Note: the PDK is modified. The flow below ran on ASAP7 with modified .lib files, in which the cells' delays, pin capacitances and power were randomly rescaled. The results are therefore not those of the original ASAP7. The other PDK files (.lef, .gds, wire RC) are unchanged.

`config.mk`:
```
export PLATFORM = asap7
export DESIGN_NAME = mem_arbiter
export DESIGN_NICKNAME = d
export VERILOG_FILES = /design/src/rtl/mem_arbiter.sv
export SDC_FILE = /design/constraint.sdc
export NUM_CORES = 1
export LEC_CHECK = 0
export ABC_CLOCK_PERIOD_IN_PS = 280
export BUFFER_PORTS_ARGS = -buffer_cell BUFx4_ASAP7_75t_R
export CORE_AREA = 1 1 21.1 21.3
export CORNER = TC
export DETAILED_ROUTE_END_ITERATION = 12
export DIE_AREA = 0 0 22.1 22.3
export GPL_ROUTABILITY_DRIVEN = 0
export HOLD_SLACK_MARGIN = 8.0
export PLACE_DENSITY = 0.4
export SLEW_MARGIN = 10
export SYNTH_ARGS = -nofsm -noshare
export SYNTH_HDL_FRONTEND = slang
export SYNTH_SLANG_ARGS = --single-unit
export TC_NLDM_LIB_FILES = /design/modified/asap7sc7p5t_AO_RVT_TT_nldm_211120.lib /design/modified/asap7sc7p5t_INVBUF_RVT_TT_nldm_220122.lib /design/modified/asap7sc7p5t_OA_RVT_TT_nldm_211120.lib /design/modified/asap7sc7p5t_SIMPLE_RVT_TT_nldm_211120.lib /design/modified/asap7sc7p5t_SEQ_RVT_TT_nldm_220123.lib
```
`constraint.sdc`:
```
# times in ps, capacitances in fF
create_clock -name clk -period 280 [get_ports clk]
set_clock_uncertainty 5 [all_clocks]
set_input_delay 14 -clock clk [delete_from_list [all_inputs] [get_ports clk]]
set_output_delay 14 -clock clk [all_outputs]
set_load 2 [all_outputs]
```
`src/rtl/mem_arbiter.sv`:
```
// mem_arbiter: shares one main-memory port between the I-cache refill path
// (read-only) and the D-cache refill/writeback path (read/write).
// One requester is granted at a time. Its request is latched and issued to
// memory. Write beats are then streamed to memory, or read beats are routed
// back to the owner, until the transaction's last beat.
// Optional feature: define ARB_RR_EN for round-robin arbitration on a tie.
// Without it, D-side has fixed priority over I-side.
module mem_arbiter #(
    parameter int ADDR_WIDTH = 28,
    parameter int DATA_WIDTH = 128,
    parameter int BEATS      = 4
) (
    input  logic                    clk,
    input  logic                    reset_n,
    input  logic                    ic_req_valid,
    output logic                    ic_req_ready,
    input  logic [ADDR_WIDTH-1:0]   ic_req_addr,
    output logic                    ic_resp_valid,
    output logic                    ic_resp_last,
    input  logic                    dc_req_valid,
    output logic                    dc_req_ready,
    input  logic                    dc_req_rw,
    input  logic [ADDR_WIDTH-1:0]   dc_req_addr,
    input  logic                    dc_wdata_valid,
    output logic                    dc_wdata_ready,
    input  logic [DATA_WIDTH-1:0]   dc_wdata,
    input  logic [DATA_WIDTH/8-1:0] dc_wmask,
    output logic                    dc_resp_valid,
    output logic                    dc_resp_last,
    output logic [DATA_WIDTH-1:0]   resp_data,
    output logic                    mem_req_valid,
    input  logic                    mem_req_ready,
    output logic                    mem_req_rw,
    output logic [ADDR_WIDTH-1:0]   mem_req_addr,
    output logic                    mem_req_data_valid,
    input  logic                    mem_req_data_ready,
    output logic [DATA_WIDTH-1:0]   mem_req_data_bits,
    output logic [DATA_WIDTH/8-1:0] mem_req_data_mask,
    input  logic                    mem_resp_valid,
    input  logic [DATA_WIDTH-1:0]   mem_resp_data
);

    localparam int CNT_W = (BEATS > 1) ? $clog2(BEATS) : 1;
    localparam logic [CNT_W-1:0] LAST_BEAT = CNT_W'(BEATS - 1);

    // Owner / last_grant encoding
    localparam logic OWNER_I = 1'b0;
    localparam logic OWNER_D = 1'b1;

    typedef enum logic [1:0] {
        IDLE  = 2'd0,
        REQ   = 2'd1,
        WDATA = 2'd2,
        RRESP = 2'd3
    } state_t;

    state_t                  state_q, state_d;
    logic                    owner_q, owner_d;
    logic                    rw_q, rw_d;
    logic [ADDR_WIDTH-1:0]   addr_q, addr_d;
    logic [CNT_W-1:0]        cnt_q, cnt_d;
    logic                    last_grant_q, last_grant_d;

    logic idle_ok;
    logic pick_d;
    logic at_last;
    logic in_wdata;
    logic in_rresp;
    logic wbeat_fire;
    logic rbeat_fire;

    // Arbitration: choose the winner among the valid requesters in IDLE
    always_comb begin
`ifdef ARB_RR_EN
        // On a tie the side that did not win the previous grant goes first
        pick_d = dc_req_valid && (!ic_req_valid || (last_grant_q == OWNER_I));
`else
        pick_d = dc_req_valid;
`endif
    end

`ifndef ARB_RR_EN
    // last_grant is still tracked in the fixed-priority build, just not consulted
    logic unused_last_grant;
    assign unused_last_grant = last_grant_q;
`endif

    // Handshake and datapath routing derived from the current state
    always_comb begin
        // Readies stay low while reset is held, even though the state is already IDLE
        idle_ok            = (state_q == IDLE) && reset_n;
        in_wdata           = (state_q == WDATA);
        in_rresp           = (state_q == RRESP);
        at_last            = (cnt_q == LAST_BEAT);

        ic_req_ready       = idle_ok && ic_req_valid && !pick_d;
        dc_req_ready       = idle_ok && pick_d;

        mem_req_valid      = (state_q == REQ);
        mem_req_rw         = rw_q;
        mem_req_addr       = addr_q;

        mem_req_data_valid = in_wdata && dc_wdata_valid;
        dc_wdata_ready     = in_wdata && mem_req_data_ready;
        mem_req_data_bits  = dc_wdata;
        mem_req_data_mask  = dc_wmask;
        wbeat_fire         = mem_req_data_valid && mem_req_data_ready;

        // Memory beats outside RRESP are dropped
        rbeat_fire         = in_rresp && mem_resp_valid;
        ic_resp_valid      = rbeat_fire && (owner_q == OWNER_I);
        dc_resp_valid      = rbeat_fire && (owner_q == OWNER_D);
        ic_resp_last       = ic_resp_valid && at_last;
        dc_resp_last       = dc_resp_valid && at_last;
        resp_data          = in_rresp ? mem_resp_data : '0;
    end

    // Next-state logic: grant, issue, then count beats to the end of the transaction
    always_comb begin
        state_d      = state_q;
        owner_d      = owner_q;
        rw_d         = rw_q;
        addr_d       = addr_q;
        cnt_d        = cnt_q;
        last_grant_d = last_grant_q;
        case (state_q)
            IDLE: begin
                if (ic_req_ready || dc_req_ready) begin
                    owner_d      = dc_req_ready ? OWNER_D : OWNER_I;
                    rw_d         = dc_req_ready && dc_req_rw;
                    addr_d       = dc_req_ready ? dc_req_addr : ic_req_addr;
                    last_grant_d = dc_req_ready ? OWNER_D : OWNER_I;
                    state_d      = REQ;
                end
            end
            REQ: begin
                if (mem_req_ready) begin
                    cnt_d   = '0;
                    state_d = rw_q ? WDATA : RRESP;
                end
            end
            WDATA: begin
                if (wbeat_fire) begin
                    cnt_d = cnt_q + CNT_W'(1);
                    if (at_last) state_d = IDLE;
                end
            end
            RRESP: begin
                if (rbeat_fire) begin
                    cnt_d = cnt_q + CNT_W'(1);
                    if (at_last) state_d = IDLE;
                end
            end
            default: state_d = IDLE;
        endcase
    end

    // State and transaction registers; reset abandons any transaction in flight
    always_ff @(posedge clk or negedge reset_n) begin
        if (!reset_n) begin
            state_q      <= IDLE;
            owner_q      <= OWNER_I;
            rw_q         <= 1'b0;
            addr_q       <= '0;
            cnt_q        <= '0;
            last_grant_q <= OWNER_D;
        end else begin
            state_q      <= state_d;
            owner_q      <= owner_d;
            rw_q         <= rw_d;
            addr_q       <= addr_d;
            cnt_q        <= cnt_d;
            last_grant_q <= last_grant_d;
        end
    end

endmodule

```
`asap7_excerpts/config.mk`:
```
# Excerpt of asap7/config.mk
# A value set with ?= is a default, which the design's own settings replace.
export DONT_USE_CELLS          = *x1p*_ASAP7* *xp*_ASAP7*
export DONT_USE_CELLS          += SDF* ICG*
export IO_PLACER_H             ?= M4
export IO_PLACER_V             ?= M5
export PLACE_DENSITY ?= 0.60
export MIN_ROUTING_LAYER       ?= M2
export MIN_CLK_ROUTING_LAYER   ?= M4
export MAX_ROUTING_LAYER       ?= M7
```
`asap7_excerpts/tech.lef`:
```
# Excerpt of asap7/lef/asap7_tech_1x_201209.lef
LAYER M1
  TYPE ROUTING ;
  DIRECTION VERTICAL ;
  PITCH 0.036 ;
  WIDTH 0.018 ;
END M1
LAYER M2
  TYPE ROUTING ;
  DIRECTION HORIZONTAL ;
  WIDTH 0.018 ;
  PITCH 0.045 0.036 ;
END M2
LAYER M3
  TYPE ROUTING ;
  DIRECTION VERTICAL ;
  PITCH 0.036 ;
  WIDTH 0.018 ;
END M3
LAYER M4
  TYPE ROUTING ;
  DIRECTION HORIZONTAL ;
  PITCH 0.048 ;
  WIDTH 0.024 ;
END M4
LAYER M5
  TYPE ROUTING ;
  DIRECTION VERTICAL ;
  PITCH 0.048 ;
  WIDTH 0.024 ;
END M5
LAYER M6
  TYPE ROUTING ;
  DIRECTION HORIZONTAL ;
  PITCH 0.064 ;
  WIDTH 0.032 ;
END M6
LAYER M7
  TYPE ROUTING ;
  DIRECTION VERTICAL ;
  PITCH 0.064 ;
  WIDTH 0.032 ;
  TYPE ROUTING ;
  DIRECTION VERTICAL ;
END M7
# Excerpt of asap7/lef/asap7sc7p5t_28_R_1x_220121a.lef
SITE asap7sc7p5t
  CLASS CORE ;
  SIZE 0.054 BY 0.270 ;
END asap7sc7p5t
```
`asap7_excerpts/setRC.tcl`:
```
# Excerpt of asap7/setRC.tcl
# kohm/um and fF/um, for estimates until the routed wires are extracted.
set_layer_rc -layer M2 -resistance 4.62311E-02 -capacitance 1.84542E-01
set_layer_rc -layer M3 -resistance 3.63251E-02 -capacitance 1.53955E-01
set_layer_rc -layer M4 -resistance 2.03083E-02 -capacitance 1.89434E-01
set_layer_rc -layer M5 -resistance 1.93005E-02 -capacitance 1.71593E-01
set_layer_rc -layer M6 -resistance 1.18619E-02 -capacitance 1.76146E-01
set_layer_rc -layer M7 -resistance 1.25311E-02 -capacitance 1.47030E-01
set_wire_rc -signal -resistance 3.23151E-02 -capacitance 1.73323E-01
set_wire_rc -clock -resistance 5.13971E-02 -capacitance 1.44549E-01
```
`asap7_excerpts/modified/cells.lib`:
```
/* modified .lib (not the original values) */
/* An excerpt, not the whole library; the values are the modified ones that the flow read. It holds,
   for a selection of cell families, the type with the most total area after synthesis of the first
   run. Some cells of the worst setup path after synthesis of the first run are included. Delay
   tables are given for some arcs of that path, cut to the rows and columns near its slews and
   loads. Of an arc's conditions, only those that set its delay on the path are kept. The other
   tables are samples, cut to their first index points. Units and nominal conditions, the same in
   each file, are given once. Other cells, attributes and tables are omitted. */
/* /design/modified/asap7sc7p5t_AO_RVT_TT_nldm_211120.lib (modified) */
library (asap7sc7p5t_AO_RVT_TT_nldm_211120) {
  delay_model : table_lookup;
  capacitive_load_unit (1,ff);
  leakage_power_unit : "1pW";
  time_unit : "1ps";
  voltage_unit : "1V";
  input_threshold_pct_fall : 50;
  input_threshold_pct_rise : 50;
  nom_voltage : 0.7;
  output_threshold_pct_fall : 50;
  output_threshold_pct_rise : 50;
  slew_lower_threshold_pct_fall : 10;
  slew_lower_threshold_pct_rise : 10;
  slew_upper_threshold_pct_fall : 90;
  slew_upper_threshold_pct_rise : 90;
  lu_table_template (delay_template_7x7_x1) {
    variable_1 : input_net_transition;
    variable_2 : total_output_net_capacitance;
  }
  cell (AOI22x1_ASAP7_75t_R) {
    area : 0.1458;
    leakage_power () {
      value : 312.125;
    }
    pin (Y) {
      direction : output;
      function : "(!A1 * !B1) + (!A1 * !B2) + (!A2 * !B1) + (!A2 * !B2)";
      max_capacitance : 46.08;
      timing () {
        related_pin : "B1";
        timing_sense : negative_unate;
        timing_type : combinational;
        when : "(!A1 * A2 * B2)";
        cell_rise (delay_template_7x7_x1) {
          index_1 ("10, 20");
          index_2 ("0.72, 1.44, 2.88");
          values ( \
            "9.77571, 11.7649, 15.7013", \
            "11.6287, 13.6664, 17.6008" \
          );
        }
      }
    }
    pin (A1) {
      direction : input;
      capacitance : 1.06054;
    }
    pin (A2) {
      direction : input;
      capacitance : 1.19342;
    }
    pin (B1) {
      direction : input;
      capacitance : 0.96768;
    }
    pin (B2) {
      direction : input;
      capacitance : 1.11014;
    }
  }
}
/* /design/modified/asap7sc7p5t_INVBUF_RVT_TT_nldm_220122.lib (modified) */
library (asap7sc7p5t_INVBUF_RVT_TT_nldm_211120) {
  lu_table_template (delay_template_7x7_x1) {
    variable_1 : input_net_transition;
    variable_2 : total_output_net_capacitance;
  }
  power_lut_template (power_template_7x7_x1) {
    variable_1 : input_transition_time;
    variable_2 : total_output_net_capacitance;
  }
  cell (BUFx2_ASAP7_75t_R) {
    area : 0.0729;
    leakage_power () {
      value : 189.632;
    }
    pin (Y) {
      direction : output;
      function : "A";
      max_capacitance : 92.16;
      internal_power () {
        related_pin : "A";
        rise_power (power_template_7x7_x1) {
          index_1 ("5, 10");
          index_2 ("1.44, 2.88");
          values ( \
            "0.154676, 0.162073", \
            "0.151432, 0.158214" \
          );
        }
      }
    }
    pin (A) {
      direction : input;
      capacitance : 0.539622;
    }
  }
  cell (BUFx4f_ASAP7_75t_R) {
    area : 0.11664;
    pin (Y) {
      direction : output;
      function : "A";
      max_capacitance : 184.32;
      timing () {
        related_pin : "A";
        timing_sense : positive_unate;
        timing_type : combinational;
        cell_rise (delay_template_7x7_x1) {
          index_1 ("10, 20, 40");
          index_2 ("5.76, 11.52");
          values ( \
            "24.9014, 31.9179", \
            "28.6896, 35.6641", \
            "34.7341, 41.7974" \
          );
        }
      }
    }
    pin (A) {
      direction : input;
      capacitance : 1.01423;
    }
  }
  cell (BUFx6f_ASAP7_75t_R) {
    area : 0.1458;
    pin (Y) {
      direction : output;
      function : "A";
      max_capacitance : 184.32;
      timing () {
        related_pin : "A";
        timing_sense : positive_unate;
        timing_type : combinational;
        cell_rise (delay_template_7x7_x1) {
          index_1 ("20, 40");
          index_2 ("5.76, 11.52");
          values ( \
            "25.6734, 30.5928", \
            "31.5412, 36.5147" \
          );
        }
      }
    }
    pin (A) {
      direction : input;
      capacitance : 1.2149;
    }
  }
  cell (INVx1_ASAP7_75t_R) {
    area : 0.04374;
    leakage_power () {
      value : 45.5313;
    }
    pin (Y) {
      direction : output;
      function : "!A";
      max_capacitance : 46.08;
      timing () {
        related_pin : "A";
        timing_sense : negative_unate;
        timing_type : combinational;
        cell_rise (delay_template_7x7_x1) {
          index_1 ("5, 10");
          index_2 ("0.72, 1.44, 2.88");
          values ( \
            "4.97315, 7.0857, 11.2144", \
            "6.26354, 8.36345, 12.4653" \
          );
        }
      }
    }
    pin (A) {
      direction : input;
      capacitance : 0.576533;
    }
  }
}
/* /design/modified/asap7sc7p5t_OA_RVT_TT_nldm_211120.lib (modified) */
library (asap7sc7p5t_OA_RVT_TT_nldm_211120) {
  lu_table_template (delay_template_7x7_x1) {
    variable_1 : input_net_transition;
    variable_2 : total_output_net_capacitance;
  }
  cell (OAI21x1_ASAP7_75t_R) {
    area : 0.11664;
    leakage_power () {
      value : 137.283;
    }
    pin (Y) {
      direction : output;
      function : "(!A1 * !A2) + (!B)";
      max_capacitance : 46.08;
      timing () {
        related_pin : "A1";
        timing_sense : negative_unate;
        timing_type : combinational;
        cell_rise (delay_template_7x7_x1) {
          index_1 ("5, 10, 20");
          index_2 ("0.72, 1.44");
          values ( \
            "12.2946, 15.6859", \
            "14.0998, 17.5251", \
            "17.8443, 21.4474" \
          );
        }
      }
    }
    pin (A1) {
      direction : input;
      capacitance : 0.823176;
    }
    pin (A2) {
      direction : input;
      capacitance : 0.704848;
    }
    pin (B) {
      direction : input;
      capacitance : 0.925511;
    }
  }
}
/* /design/modified/asap7sc7p5t_SIMPLE_RVT_TT_nldm_211120.lib (modified) */
library (asap7sc7p5t_SIMPLE_RVT_TT_nldm_211120) {
  lu_table_template (delay_template_7x7_x1) {
    variable_1 : input_net_transition;
    variable_2 : total_output_net_capacitance;
  }
  power_lut_template (power_template_7x7_x1) {
    variable_1 : input_transition_time;
    variable_2 : total_output_net_capacitance;
  }
  cell (AND2x2_ASAP7_75t_R) {
    area : 0.08748;
    leakage_power () {
      value : 205.207;
    }
    pin (Y) {
      direction : output;
      function : "(A * B)";
      max_capacitance : 92.16;
      internal_power () {
        related_pin : "B";
        rise_power (power_template_7x7_x1) {
          index_1 ("5, 10, 20");
          index_2 ("1.44, 2.88, 5.76");
          values ( \
            "0.171595, 0.179364, 0.187318", \
            "0.168281, 0.175964, 0.184101", \
            "0.162311, 0.16677, 0.173866" \
          );
        }
      }
    }
    pin (A) {
      direction : input;
      capacitance : 0.391494;
    }
    pin (B) {
      direction : input;
      capacitance : 0.426321;
    }
  }
  cell (AND3x4_ASAP7_75t_R) {
    area : 0.20412;
    pin (Y) {
      direction : output;
      function : "(A * B * C)";
      max_capacitance : 184.32;
      timing () {
        related_pin : "B";
        timing_sense : positive_unate;
        timing_type : combinational;
        cell_fall (delay_template_7x7_x1) {
          index_1 ("40, 80, 160");
          index_2 ("2.88, 5.76");
          values ( \
            "46.9373, 51.1888", \
            "61.5069, 66.0041", \
            "81.9521, 87.0408" \
          );
        }
      }
    }
    pin (A) {
      direction : input;
      capacitance : 0.805878;
    }
    pin (B) {
      direction : input;
      capacitance : 0.771803;
    }
    pin (C) {
      direction : input;
      capacitance : 0.797681;
    }
  }
  cell (NAND2x1_ASAP7_75t_R) {
    area : 0.08748;
    leakage_power () {
      value : 147.802;
    }
    pin (Y) {
      direction : output;
      function : "(!A) + (!B)";
      max_capacitance : 46.08;
      timing () {
        related_pin : "B";
        timing_sense : negative_unate;
        timing_type : combinational;
        cell_fall (delay_template_7x7_x1) {
          index_1 ("20, 40, 80");
          index_2 ("0.72, 1.44, 2.88");
          values ( \
            "11.1352, 14.2886, 19.3428", \
            "14.065, 18.4201, 25.2521", \
            "17.4194, 23.3128, 32.7222" \
          );
        }
      }
    }
    pin (A) {
      direction : input;
      capacitance : 0.92087;
    }
    pin (B) {
      direction : input;
      capacitance : 0.921008;
    }
  }
  cell (NAND2x2_ASAP7_75t_R) {
    area : 0.1458;
    pin (Y) {
      direction : output;
      function : "(!A) + (!B)";
      max_capacitance : 92.16;
      timing () {
        related_pin : "B";
        timing_sense : negative_unate;
        timing_type : combinational;
        cell_rise (delay_template_7x7_x1) {
          index_1 ("10, 20");
          index_2 ("1.44, 2.88");
          values ( \
            "11.2216, 14.5468", \
            "14.6614, 18.442" \
          );
        }
      }
    }
    pin (A) {
      direction : input;
      capacitance : 1.78751;
    }
    pin (B) {
      direction : input;
      capacitance : 1.89675;
    }
  }
  cell (NOR2x1_ASAP7_75t_R) {
    area : 0.08748;
    leakage_power () {
      value : 139.507;
    }
    pin (Y) {
      direction : output;
      function : "(!A * !B)";
      max_capacitance : 46.08;
      timing () {
        related_pin : "A";
        timing_sense : negative_unate;
        timing_type : combinational;
        cell_rise (delay_template_7x7_x1) {
          index_1 ("5, 10, 20");
          index_2 ("0.72, 1.44");
          values ( \
            "7.21701, 9.39869", \
            "8.38622, 10.5851", \
            "10.2426, 12.6894" \
          );
        }
      }
    }
    pin (A) {
      direction : input;
      capacitance : 0.741006;
    }
    pin (B) {
      direction : input;
      capacitance : 0.752713;
    }
  }
  cell (OR4x1_ASAP7_75t_R) {
    area : 0.10206;
    leakage_power () {
      value : 79.9442;
    }
    pin (Y) {
      direction : output;
      function : "(A) + (B) + (C) + (D)";
      max_capacitance : 46.08;
      timing () {
        related_pin : "A";
        timing_sense : positive_unate;
        timing_type : combinational;
        cell_rise (delay_template_7x7_x1) {
          index_1 ("5, 10, 20");
          index_2 ("0.72, 1.44, 2.88");
          values ( \
            "9.31258, 11.4279, 15.4458", \
            "10.4821, 12.5874, 16.609", \
            "12.4933, 14.5999, 18.6268" \
          );
        }
      }
    }
    pin (A) {
      direction : input;
      capacitance : 0.51271;
    }
    pin (B) {
      direction : input;
      capacitance : 0.474595;
    }
    pin (C) {
      direction : input;
      capacitance : 0.471088;
    }
    pin (D) {
      direction : input;
      capacitance : 0.48782;
    }
  }
  cell (TIEHIx1_ASAP7_75t_R) {
    area : 0.04374;
    leakage_power () {
      value : 1.40293;
    }
    pin (H) {
      direction : output;
      function : "1";
    }
  }
}
/* /design/modified/asap7sc7p5t_SEQ_RVT_TT_nldm_220123.lib (modified) */
library (asap7sc7p5t_SEQ_RVT_TT_nldm_220123) {
  lu_table_template (delay_template_7x7) {
    variable_1 : input_net_transition;
    variable_2 : total_output_net_capacitance;
  }
  power_lut_template (passive_power_template_7x1) {
    variable_1 : input_transition_time;
  }
  cell (DFFASRHQNx1_ASAP7_75t_R) {
    area : 0.37908;
    leakage_power () {
      value : 383.778;
    }
    pin (QN) {
      direction : output;
      function : "IQN";
      max_capacitance : 46.08;
      timing () {
        related_pin : "CLK";
        timing_sense : non_unate;
        timing_type : rising_edge;
        cell_fall (delay_template_7x7) {
          index_1 ("5, 10");
          index_2 ("2.88, 5.76, 11.52");
          values ( \
            "57.1337, 68.5485, 86.921", \
            "58.6036, 70.0183, 88.3949" \
          );
        }
      }
    }
    pin (CLK) {
      direction : input;
      capacitance : 0.347174;
      internal_power () {
        when : "(!D * !RESETN * !SETN * !QN)";
        rise_power (passive_power_template_7x1) {
          index_1 ("5, 10");
          values ( \
            "0.234972, 0.232415" \
          );
        }
      }
    }
    pin (D) {
      direction : input;
      capacitance : 0.421259;
    }
    pin (RESETN) {
      direction : input;
      capacitance : 0.554842;
    }
    pin (SETN) {
      direction : input;
      capacitance : 0.809588;
    }
    ff (IQN,IQNN) {
      clear : "!SETN";
      clocked_on : "CLK";
      next_state : "!D";
      preset : "!RESETN";
    }
  }
}
```
# results with the modified .lib
# Word-level counts from Yosys, hierarchy flattened
# Index checks and enable logic that the tools add are counted.
# W data, S select, Z words.
# word_totals
regBits,34
word_cells,49
# op_classes
addsub,1
n_eq_ne,8
mux,14
n_bitwise,1
reduce_logical,20
# ops
cell,n
$mux W128,1
$mux W28,1
$mux W2,8
$logic_and A1 B1 Y1,13
$ne A2 B1 Y1 const B,4
$pmux W2 S4,1
$reduce_and A4 Y1,2
$eq A2 B2 Y1 const B,3
$pmux W2 S3,1
$reduce_bool A3 Y1,1
$add A2 B1 Y2 const B,1
$eq A2 B1 Y1 const B,1
$logic_not A2 Y1,1
$mux W1,2
$reduce_and A2 Y1,1
$logic_not A1 Y1,1
$logic_or A1 B1 Y1,1
$not A1 Y1,1

# Depth between registers and ports, before layout
# Gate-level depths: netlist of the first run.
# logic_depth
ltp_word,7
depth_mapped,8

# Worst setup path after synthesis of the first run
# No wires, ideal clock.
# synth_path
path_type,reg-to-reg
startpoint,register state_q[1]
endpoint,register addr_q[0] (netlist: mem_req_addr[0])
arrival_ps,218.5
slack_ps,38.2
path_stages_with_launch,7
n_path_buf,2
cell_sequence,DFFASRHQNx1 > AND3x4 > NAND2x2 > BUFx4f > BUFx6f > NAND2x1 > AOI22x1
# synth_via
elab_chain_cells,6
# synth_rtl
element,line_no,text
from (decl),57,"state_t state_q, state_d;"
from (signal assigned),168,state_q <= state_d;
$logic_not A2 Y1 *,"91, 126",
$logic_and A1 B1 Y1,91,idle_ok = (state_q == IDLE) && reset_n;
$logic_and A1 B1 Y1 (2 in a row),96,ic_req_ready = idle_ok && ic_req_valid && !pick_d;
$logic_or A1 B1 Y1,128,if (ic_req_ready || dc_req_ready) begin
$reduce_and A2 Y1 (no line),--,
to (signal assigned),171,addr_q <= addr_d;
to (decl),60,"logic [ADDR_WIDTH-1:0] addr_q, addr_d;"
# Mark *: on every way between the ends. The rest lies on a longest branch, timed or not.
# A chain may end at the register's enable or synchronous reset.

# Final worst setup path of the first run
# layout_path
startpoint,register state_q[1]
endpoint,output resp_data[1]
# layout_via
elab_chain_cells,2
# layout_rtl
element,line_no,text
$eq A2 B2 Y1,93,in_rresp = (state_q == RRESP);
$mux W128,115,resp_data = in_rresp ? mem_resp_data : '0;
to (decl),30,"output logic [DATA_WIDTH-1:0] resp_data,"
# Every way passes these cells.

# Use of the excerpt's cells after synthesis of the first run
# synth_cell_usage
cell_type,n,total_area_um2
DFFASRHQNx1,34,12.889
BUFx2,160,11.664
AND2x2,129,11.285
AOI22x1,28,4.082
NAND2x1,32,2.799
INVx1,34,1.487
BUFx4f,4,0.467
BUFx6f,2,0.292
NOR2x1,3,0.262
OAI21x1,2,0.233
AND3x4,1,0.204
OR4x1,2,0.204
NAND2x2,1,0.146
TIEHIx1,1,0.044
types not in the excerpt (14),56,6.648
all cells,489,52.707

# Worst setup path after synthesis of the first run, arc by arc
# No wires, ideal clock.
# synth_launch
path_type,reg-to-reg
launch_clock_arrival_ps,0.0
# synth_path_arcs
cell_type,arc,edge_in_out,input_transition_ps,load_fF,arc_delay_ps
DFFASRHQNx1,CLK->QN,rise->fall,0.0,5.09,64.4
AND3x4,B->Y,fall->fall,44.4,4.28,50.6
NAND2x2,B->Y,fall->rise,17.9,2.66,17.1
BUFx4f,A->Y,rise->rise,19.7,9.49,33.1
BUFx6f,A->Y,rise->rise,28.8,9.20,31.2
NAND2x1,B->Y,rise->fall,21.1,0.97,12.4
AOI22x1,B1->Y,fall->rise,14.1,0.42,9.7
# synth_capture
arrival_ps,218.5
required_ps,256.6
slack_ps,38.2

# results with the modified .lib
==> summary.txt, run 1 <==
Outcome
  • Status: finished with violations
  • Violated checks: setup timing

Die
  • Core ar.: 400.3 µm²
  • Chip width: 22.10 µm
  • Die height: between 20 and 25 µm
  • Die ar.: 492.8 µm²
  • I/O pins: 647
  • Starting density of the core: 13.17%
  • Std cell rows: 74

Setup path
  • Cell mode on critical path: BUFx6f
  • Worst endpoint required time: 261 ps
  • CP Capture Type: output pin
  • Critical Path Max Stage Delay: 64 ps
  • Worst-path fanout max: 11
  • Type of origin of the critical path: flop
  • CP Class: flop to output pin
  • CP arrival: 270 ps
  • CP cell instances: BUFx6f, NOR2x2, BUFx6f, AND2x2, BUFx4
  • CP max stage cell: DFFASRHQNx1

Synth
  • Synth cell types: 28
  • Seq/Total Area, Yosys: 24.45%
  • Count leader, synth: BUFx2
  • Average size of a mapped cell: 0.1078 µm²
  • Cell Area, Synth: between 50 and 60 µm²
  • Fraction of registers with async set/reset: 100.0%
  • Synthesized flop and latch total: 34
  • Synth area leaders: DFFASRHQNx1, BUFx2, AND2x2
  • Ys Warns: 1
  • Synth Flop Type: DFFASRHQNx1
  • Mapped Cells: 489
  • Top post-synthesis cells by count: BUFx2, AND2x2, DFFASRHQNx1, INVx1, NAND2x1
  • Area leader, netlist: DFFASRHQNx1
  • Area share of the largest cell type after synthesis: 24.45%

Power and ir drop
  • Leakage: 150.2 nW
  • Peak VDD IR: 3210 µV
  • PwrDens: 16,380 nW/µm²

Flow run
  • Max_cap viols: 0

Clock tree
  • Root buffer cell: BUFx4
  • Clk sink count: 34
  • Clock slew at reported path FFs: 24 ps
  • Clock Path Buffers: 2
  • CTS tree: built
  • Number of CTS-inserted buffers: 5
  • Clock latency on the worst-skew pair: 63 ps
  • H-tree depth: 2

Timing
  • RSZ-0062 raised after global routing: true
  • Final number of setup-violating endpoints: 86
  • Fmax: roughly 3500 MHz
  • Setup_tns: -366.3 ps
  • Final hold vios: 0
  • Final WS setup: -8.730 ps
  • Slew HR: 69.24%
  • Max Transition Viols Final: 0
  • Slew @ Worst Pin: 98.42 ps
  • Period utilization: 103.1%
  • Minimum clock period: 288.7 ps

Global routing
  • GRT Residual Overflow: 0
  • Tot GR Track Use: 5.790%
  • Largest net degree at the start of global routing: 53
  • Vias in the first global route: 5,599
  • First-pass GRT wire length: 3.540 mm

Cells and area
  • Ant diodes: 0
  • Fraction of layout cells with a size suffix above 1: 75.57%
  • Layout Nets: 1,216
  • Layout area overhead: 90.23%

Route
  • First-pass DRT Iterations: 4
  • Routed Antenna Nets: 0
  • DR vias/cell: 5.528
  • DRC viols: 0
  • Initial DRC Count: 56
  • Drt wl/cell: 2.567 µm
  • Final WL: 2.639 mm
  • Vias post-DR: 5,683

Worst hold path
  • HP Class: primary input to async pin

Place
  • HPWL Detailed: 2.172 mm
  • Buffers on Ports: 358
  • Dpl ws: 34.33 ps
metrics by stage:
| stage | std cells | util, % | cell area (µm²) | hold slack, ps | power [mW] |
|---|---|---|---|---|---|
| floorplan | 522 | - | 54.15 | -8.988 | 0.8946 |
| global placement | 868 | 20.73 | 82.99 | 23.04 | 1.337 |
| detailed placement | 868 | 20.73 | 82.99 | 23.04 | 1.331 |
| CTS | 1006 | 23.85 | 95.46 | 11.83 | 1.516 |
| global route | 1028 | 25.05 | 100.3 | 10.71 | 1.725 |
| finish | 1028 | 25.05 | 100.3 | 11.00 | 1.642 |
routing by layer:
layer  up-vias  wire [µm]  global-route usage [%]
M6           8        114                   2.776
M4         321        474                   4.944
M3         446        901                   8.715
M7           -          0                       0
M1        2126          -                       -
M2        2636        832                   10.31
M5         146        315                   3.697
placed cells by master (no fill, tap or decap), types with 14 or more instances in the layout:
master / n
AND2x2: 88
AND2x4: 41
AOI21x1: 28
AOI22x1: 28
BUFx2: 129
BUFx3: 14
BUFx4: 342
BUFx6f: 26
DFFASRHQNx1: 34
INVx1: 33
NAND2x1: 32
TIEHIx1: 34
worst max-delay path: cells and delay by family, from the launching register on:
family                 cells  cell delay (ps)
AND/OR/NAND/NOR            2               47
buffers and inverters      3               91
flip-flops                 1               64
area by class of cell:
class,instances,area (µm²)
well taps,148,4.316
inverters,35,1.633
tie cells,34,1.487
flip-flops and latches,34,12.89
fillers,1779,300.0
multi-input cells,248,27.35
clock buffers,8,0.8165
repair buffers,521,51.77
flip-flops by register name, summed over array words and instances (netlist names):
name,flops
mem_req_addr,28
state_q,2
cnt_q,2
mem_req_rw,1
owner_q,1
cells by family after synthesis:
family,Yosys count,share of synthesized area (%)
AND/OR/NAND/NOR,182,30.84
buffers and inverters,207,28.49
other,1,0.08299
AO/OA/AOI/OAI,65,16.13
flip-flops,34,24.45
timing repair:
action                                  4_1_cts  5_1_grt
resized for setup                            39       77
hold buffers                                128        0
setup buffers                                 2       12
cloned                                        0       10
endpoints found under the setup margin      132      133
endpoints found under the hold margin        68        0
pin swaps                                     6       26
power breakdown:
part | switching, mW | internal (mW) | total, mW
logic | 0.529 | 0.747 | 1.28
clock network | 0.0442 | 0.0444 | 0.0886
registers | 0.0593 | 0.218 | 0.277
final timing paths:
check                                  from                to  slack [ps]  cells after the start
min reg2reg                mem_req_addr[12]  mem_req_addr[12]          40                      1
max in group asynchronous           reset_n   mem_req_addr[2]         233                      3
max                              state_q[1]      resp_data[1]          -9                      5
max reg2reg                      state_q[0]  mem_req_addr[26]           3                      8
min in group clk             dc_req_addr[6]   mem_req_addr[6]          13                      5
min                                 reset_n  mem_req_addr[12]          11                      3
(Power assumes the default switching activity.)
==> run 2, diff against run 1 <==
--- a/config.mk
+++ b/config.mk
@@ -7,13 +7,15 @@
 export LEC_CHECK = 0
 export ABC_CLOCK_PERIOD_IN_PS = 280
 export BUFFER_PORTS_ARGS = -buffer_cell BUFx4_ASAP7_75t_R
-export CORE_AREA = 1 1 21.1 21.3
+export CELL_PAD_IN_SITES_DETAIL_PLACEMENT = 0
+export CELL_PAD_IN_SITES_GLOBAL_PLACEMENT = 1
+export CORE_AREA = 1 1 21 21.2
 export CORNER = TC
 export DETAILED_ROUTE_END_ITERATION = 12
-export DIE_AREA = 0 0 22.1 22.3
+export DIE_AREA = 0 0 22 22.2
 export GPL_ROUTABILITY_DRIVEN = 0
 export HOLD_SLACK_MARGIN = 8.0
-export PLACE_DENSITY = 0.4
+export PLACE_DENSITY = 0.59
 export SLEW_MARGIN = 10
 export SYNTH_ARGS = -nofsm -noshare
 export SYNTH_HDL_FRONTEND = slang
# results with the modified .lib
==> run 2 against run 1 <==
- the run still ends with setup timing unresolved
- power down 1.4%
- via count down 0.81%
- cell count down 1.3%
- routed wire length up 0.45%
- sequential cell count unchanged
- worst setup slack better by 2.2 ps
- register-to-register slack worse by 8 ps
- combinational power about the same
- final area down 3.4%
- sequential share of layout area up 0.45 points
- sequential power about the same
- critical path depth up 1
==> summary.txt, run 2 (synthesis gave the netlist of run 1 again) <==
Setup path
  • CP max stage cell: DFFASRHQNx1 (unchanged)
  • CP arrival: 268 ps (was 270 ps)
  • Type of origin of the critical path: flop (unchanged)
  • Critical Path Max Stage Delay: 60 ps (was 64 ps)
  • Worst-path fanout max: 5 (was 11)
  • CP cell instances: NOR2x2, BUFx6f, BUFx3, BUFx6f, AND2x2, BUFx4 (was BUFx6f, NOR2x2, BUFx6f, AND2x2, BUFx4)
  • CP Class: flop to output pin (unchanged)
  • Cell mode on critical path: BUFx6f (unchanged)
  • CP Capture Type: output pin (unchanged)
  • Worst endpoint required time: 261 ps (about the same)

Die
  • Die height: 22.20 µm (was 22.30 µm)
  • Chip width: 22 µm (was 22.10 µm)
  • Die ar.: 488.4 µm² (was 492.8 µm²)
  • Core ar.: 398.1 µm² (was 400.3 µm²)
  • Std cell rows: 74 (unchanged)
  • I/O pins: 647 (unchanged)
  • Starting density of the core: 13.24% (was 13.17%)

Outcome
  • Violated checks: setup timing (unchanged)
  • Status: finished with violations (unchanged)

Clock tree
  • Clock slew at reported path FFs: 24 ps (about the same)
  • Clk sink count: 34 (unchanged)
  • CTS tree: built (unchanged)
  • Clock latency on the worst-skew pair: 63 ps (about the same)
  • Number of CTS-inserted buffers: 5 (unchanged)
  • Clock Path Buffers: 2 (unchanged)
  • H-tree depth: 2 (unchanged)
  • Root buffer cell: BUFx4 (unchanged)

Timing
  • RSZ-0062 raised after global routing: true (unchanged)
  • Final number of setup-violating endpoints: 53 (was 86)
  • Period utilization: 102.3% (was 103.1%)
  • Minimum clock period: 286.5 ps (was 288.7 ps)
  • Final WS setup: -6.512 ps (was -8.730 ps)
  • Final hold vios: 0 (unchanged)
  • Max Transition Viols Final: 0 (unchanged)
  • Slew @ Worst Pin: 107.5 ps (was 98.42 ps)
  • Fmax: 3490 MHz (was 3463 MHz)
  • Slew HR: 66.40% (was 69.24%)

Cells and area
  • Max FFs per register: 28 (unchanged)
  • Fill cell count: 1,731 (was 1,779)
  • Most common cell after layout, fill and taps aside: BUFx4 (unchanged)
  • Fraction of layout cells with a size suffix above 1: 75.20% (was 75.57%)
  • Finished Layout Cells: 1,015 (was 1,028)
  • Ant diodes: 0 (unchanged)
  • Final core occ: 24.33% (was 25.05%)
  • Layout area overhead: 83.79% (was 90.23%)
  • Commonest cells after routing, fill and taps aside: BUFx4, AND2x2, BUFx2 (was BUFx4, BUFx2, AND2x2)
  • Layout Nets: 1,203 (was 1,216)

Route
  • Initial DRC Count: 70 (was 56)
  • First-pass DRT Iterations: 4 (unchanged)
  • DR vias/cell: 5.554 (was 5.528)
  • Final WL: 2.651 mm (was 2.639 mm)
  • Routed Antenna Nets: 0 (unchanged)
  • WL M3: 938 µm (was 901 µm)
  • Drt wl/cell: 2.612 µm (was 2.567 µm)
  • Routed length on M4: 489 µm (was 474 µm)
  • Vias post-DR: 5,637 (was 5,683)
  • Routed length on M2: 786 µm (was 832 µm)
  • DRC viols: 0 (unchanged)

Place
  • Buffers on Ports: 358 (unchanged)
  • HPWL Detailed: 2.224 mm (was 2.172 mm)
  • Placed instance count: 870 (was 868)

Worst hold path
  • HP Class: primary input to async pin (unchanged)

Global routing
  • First-pass GRT wire length: 3.520 mm (was 3.540 mm)
  • Largest net degree at the start of global routing: 41 (was 53)
  • Vias in the first global route: 5,563 (was 5,599)
  • GRT Residual Overflow: 0 (unchanged)
  • Tot GR Track Use: 6.004% (was 5.790%)

Power and ir drop
  • PwrDens: 16,710 nW/µm² (was 16,380 nW/µm²)
  • Leakage: 142.0 nW (was 150.2 nW)
  • Peak VDD IR: 3938 µV (was 3210 µV)

Flow run
  • Max_cap viols: 0 (unchanged)
run 2: routing by layer:
layer	GRT usage, %	vias up
M6	4.068	8
M1	-	2099
M3	9.499	481
M2	10.25	2582
M4	4.982	309
M5	3.039	158
M7	0	-
run 2: path summary, 6_finish.rpt:
kind                                       start               end  slack, ps  depth (start not counted)
worst max-delay path                  state_q[0]    resp_data[123]         -7                          6
worst min-delay path                     reset_n   mem_req_addr[8]         12                          3
worst max register to register        state_q[0]  mem_req_addr[10]         -6                          7
worst min register to register  mem_req_addr[15]  mem_req_addr[15]         59                          2
max in group asynchronous                reset_n        state_q[0]        229                          3
min in group clk                    ic_req_valid           owner_q         15                          5
run 2: power by group:
part	internal [mW]	total, mW	switching [mW]
combinational	0.737	1.26	0.518
clock	0.0444	0.0881	0.0438
sequential	0.218	0.275	0.0571
run 2: repair_timing:
item	CTS	global route
cloned	0	5
gates resized for setup	10	68
endpoints found under the setup margin	124	130
hold buffers	125	0
endpoints found under the hold margin	68	0
setup buffers	1	6
pin swaps	2	15
run 2: critical path: cells and delay by family (launching register included):
kind / cells / cell delay (ps)
buffers and inverters: 4 / 102
flip-flops: 1 / 60
AND/OR/NAND/NOR: 2 / 39
run 2: final cells by class:
class,count,area [µm²],share of cell area (%)
inverter,35,1.589,1.641
tie,34,1.487,1.535
tap,148,4.316,4.455
timing repair buffer,509,50.49,52.12
multi-input combinational,247,25.28,26.10
clock buffer,8,0.8165,0.8429
sequential,34,12.89,13.31
run 2: per-stage QoR:
stage	total power [mW]	setup TNS (ps)	hold WS, ps	setup slack [ps]	area, µm²
final	1.619	-118.7	11.72	-6.512	96.87
after global routing	1.699	-1679	11.79	-22.35	96.87
after CTS	1.529	-284.7	12.36	-5.802	93.90
after detailed placement	1.333	0	23.04	30.39	83.40
after global placement	1.334	0	23.04	35.93	83.40
after floorplan	0.8946	0	-8.988	38.15	54.15
==> run 3, diff against run 2 <==
--- a/config.mk
+++ b/config.mk
@@ -16,6 +16,7 @@
 export GPL_ROUTABILITY_DRIVEN = 0
 export HOLD_SLACK_MARGIN = 8.0
 export PLACE_DENSITY = 0.59
+export SETUP_SLACK_MARGIN = 40.0
 export SLEW_MARGIN = 10
 export SYNTH_ARGS = -nofsm -noshare
 export SYNTH_HDL_FRONTEND = slang
# results with the modified .lib
==> run 3 against run 2 <==
- the run still ends with setup timing unresolved
- final area is 13% higher
- clock power is 3.0% higher
- hold slack got worse by 0.62 ps
- worst setup slack got worse by 1.2 ps
- power rose by 15%
- sequential share of layout area decreased by 1.6 points
- routed wire length up 11%
- non-clock buffer count grew 38
- first-iteration DRC count fell by 23%
- critical path depth down 1
- largest power group unchanged
==> summary.txt, run 3 (synthesis gave the netlist of run 1 again) <==
Die
  • Chip width: 22 µm (unchanged)
  • Core ar.: 398.1 µm² (unchanged)
  • Die ar.: 488.4 µm² (unchanged)
  • I/O pins: 647 (unchanged)
  • Die height: 22.20 µm (unchanged)
  • Std cell rows: 74 (unchanged)
  • Starting density of the core: 13.24% (unchanged)

Worst hold path
  • Worst hold path endpoint: mem_req_addr[15]
  • HP Class: primary input to flop (was primary input to async pin)
  • Worst hold path startpoint: dc_req_addr[15]
  • Hold Crit Depth: 5

Global routing
  • Vias in the first global route: 5,803 (was 5,563)
  • GRT Residual Overflow: 0 (unchanged)
  • Largest net degree at the start of global routing: 36 (was 41)
  • First-pass GRT wire length: 3.797 mm (was 3.520 mm)
  • Tot GR Track Use: 6.480% (was 6.004%)

Route
  • First-pass DRT Iterations: 4 (unchanged)
  • Drt wl/cell: 2.786 µm (was 2.612 µm)
  • Routed Antenna Nets: 0 (unchanged)
  • DRC viols: 0 (unchanged)
  • Routed length on M2: 844 µm (was 786 µm)
  • Routed length on M4: 559 µm (was 489 µm)
  • DR vias/cell: 5.571 (was 5.554)
  • Final WL: 2.934 mm (was 2.651 mm)
  • Vias post-DR: 5,866 (was 5,637)
  • WL M3: 1.088 mm (was 938 µm)
  • Initial DRC Count: 54 (was 70)

Setup path
  • CP Capture Type: output pin (unchanged)
  • Worst R2R Start: state_q[1] (was state_q[0])
  • Worst-path fanout max: 5 (unchanged)
  • Worst endpoint required time: 261 ps (about the same)
  • CP Class: flop to output pin (unchanged)
  • Worst R2R Setup Slack: 5 ps (was -6 ps)
  • CP arrival: 269 ps (was 268 ps)
  • Type of origin of the critical path: flop (unchanged)
  • R2R depth: 8 (was 7)
  • Worst reg2reg endpoint: mem_req_addr[10] (unchanged)

Place
  • Buffers on Ports: 358 (unchanged)
  • HPWL Detailed: 2.291 mm (was 2.224 mm)

Cells and area
  • Layout area overhead: 108.4% (was 83.79%)
  • Max FFs per register: 28 (unchanged)
  • Layout Nets: 1,241 (was 1,203)
  • Fraction of layout cells with a size suffix above 1: 78.56% (was 75.20%)
  • Fill cell count: 1,753 (was 1,731)
  • Most common cell after layout, fill and taps aside: BUFx4 (unchanged)
  • Ant diodes: 0 (unchanged)
  • Commonest cells after routing, fill and taps aside: BUFx4, BUFx2, AND2x2 (was BUFx4, AND2x2, BUFx2)

Timing
  • Minimum clock period: 287.7 ps (was 286.5 ps)
  • Final hold vios: 0 (unchanged)
  • Fmax: 3476 MHz (was 3490 MHz)
  • Slew HR: 66.21% (was 66.40%)
  • RSZ-0062 raised after global routing: true (unchanged)
  • Period utilization: 102.7% (was 102.3%)
  • Fin Hold WS: 11.10 ps (was 11.72 ps)
  • Final WS setup: -7.693 ps (was -6.512 ps)
  • Slew @ Worst Pin: 108.1 ps (was 107.5 ps)
  • Final number of setup-violating endpoints: 56 (was 53)
  • Max Transition Viols Final: 0 (unchanged)

Outcome
  • Status: finished with violations (unchanged)
  • Violated checks: setup timing (unchanged)

Clock tree
  • Number of CTS-inserted buffers: 5 (unchanged)
  • Clock slew at reported path FFs: 24 ps (about the same)
  • Clock latency on the worst-skew pair: 64 ps (was 63 ps)
  • H-tree depth: 2 (unchanged)
  • CTS tree: built (unchanged)
  • Clock Path Buffers: 2 (unchanged)
  • Root buffer cell: BUFx4 (unchanged)
  • Clk sink count: 34 (unchanged)

Power and ir drop
  • Final Power: 1.862 mW (was 1.619 mW)
  • PwrDens: 16,950 nW/µm² (was 16,710 nW/µm²)
  • Clock Power Share: 4.9% (was 5.4%)
  • Switching share of power: 37.47% (was 38.22%)
  • Leakage: 179.7 nW (was 142.0 nW)
  • P_int: 1.164 mW (was 0.9999 mW)
  • Switching pwr: 0.6977 mW (was 0.6187 mW)
  • Comb pwr share: 80.5% (was 77.6%)
  • Peak VDD IR: 3946 µV (was 3938 µV)
  • Reg power frac: 14.7% (was 17.0%)

Flow run
  • Max_cap viols: 0 (unchanged)
run 3: power by group through the flow:
stage	clock [mW]	combinational, mW	sequential [mW]
after detailed placement	0	1.05	0.277
after global placement	0	1.05	0.278
final	0.0907	1.50	0.273
after global routing	0.0994	1.56	0.278
after floorplan	0	0.625	0.270
after CTS	0.0954	1.27	0.275
run 3: cell type report:
type | instances | area (µm²) | share of cell area (%)
inverter | 35 | 1.618 | 1.473
tap | 148 | 4.316 | 3.928
clock buffer | 8 | 0.8165 | 0.7432
sequential | 34 | 12.89 | 11.73
tie | 34 | 1.487 | 1.354
multi-input combinational | 247 | 29.13 | 26.52
timing repair buffer | 547 | 59.60 | 54.25
run 3: through the flow:
stage	area (µm²)	TNS (ps)	util, %	setup WS [ps]	std cells
global route	109.9	-961.1	27.59	-17.72	1053
CTS	99.52	-346.4	25.00	-7.925	1021
finish	109.9	-134.1	27.59	-7.693	1053
global placement	83.11	0	20.87	39.09	870
floorplan	54.18	0	-	39.12	522
detailed placement	83.11	0	20.87	36.02	870
run 3: critical path, stage by stage, from the launching register on:
cell	delay (ps)
DFFASRHQNx1	57
BUFx3	27
BUFx3	19
AND3x4	36
AND3x1	37
BUFx4f	25
run 3: how the worst max path moves through the flow:
stage / start / end / slack [ps] / cells after the start
finish: state_q[1] / ic_req_ready / -8 / 5
global route: state_q[1] / ic_req_ready / -18 / 5
CTS: state_q[1] / resp_data[6] / -8 / 5
detailed placement: state_q[0] / resp_data[111] / 36 / 4
global placement: state_q[1] / mem_req_addr[10] / 39 / 5
floorplan: state_q[1] / mem_req_addr[0] / 39 / 6
run 3: metal layers:
metal	vias up	global-route usage (%)	share of wire, %
M1	2175	-	-
M2	2726	10.58	29
M3	466	10.41	37
M4	343	6.200	19
M5	144	3.433	11
M6	12	3.364	4.5
M7	-	0	0
run 3: what timing repair did:
| item | 4_1_cts | 5_1_grt |
|---|---|---|
| endpoints found under the setup margin | 137 | 169 |
| pin swaps | 6 | 42 |
| resized for setup | 141 | 158 |
| hold buffers | 124 | 6 |
| setup buffers | 9 | 10 |
| cloned | 10 | 16 |
| endpoints found under the hold margin | 68 | 6 |
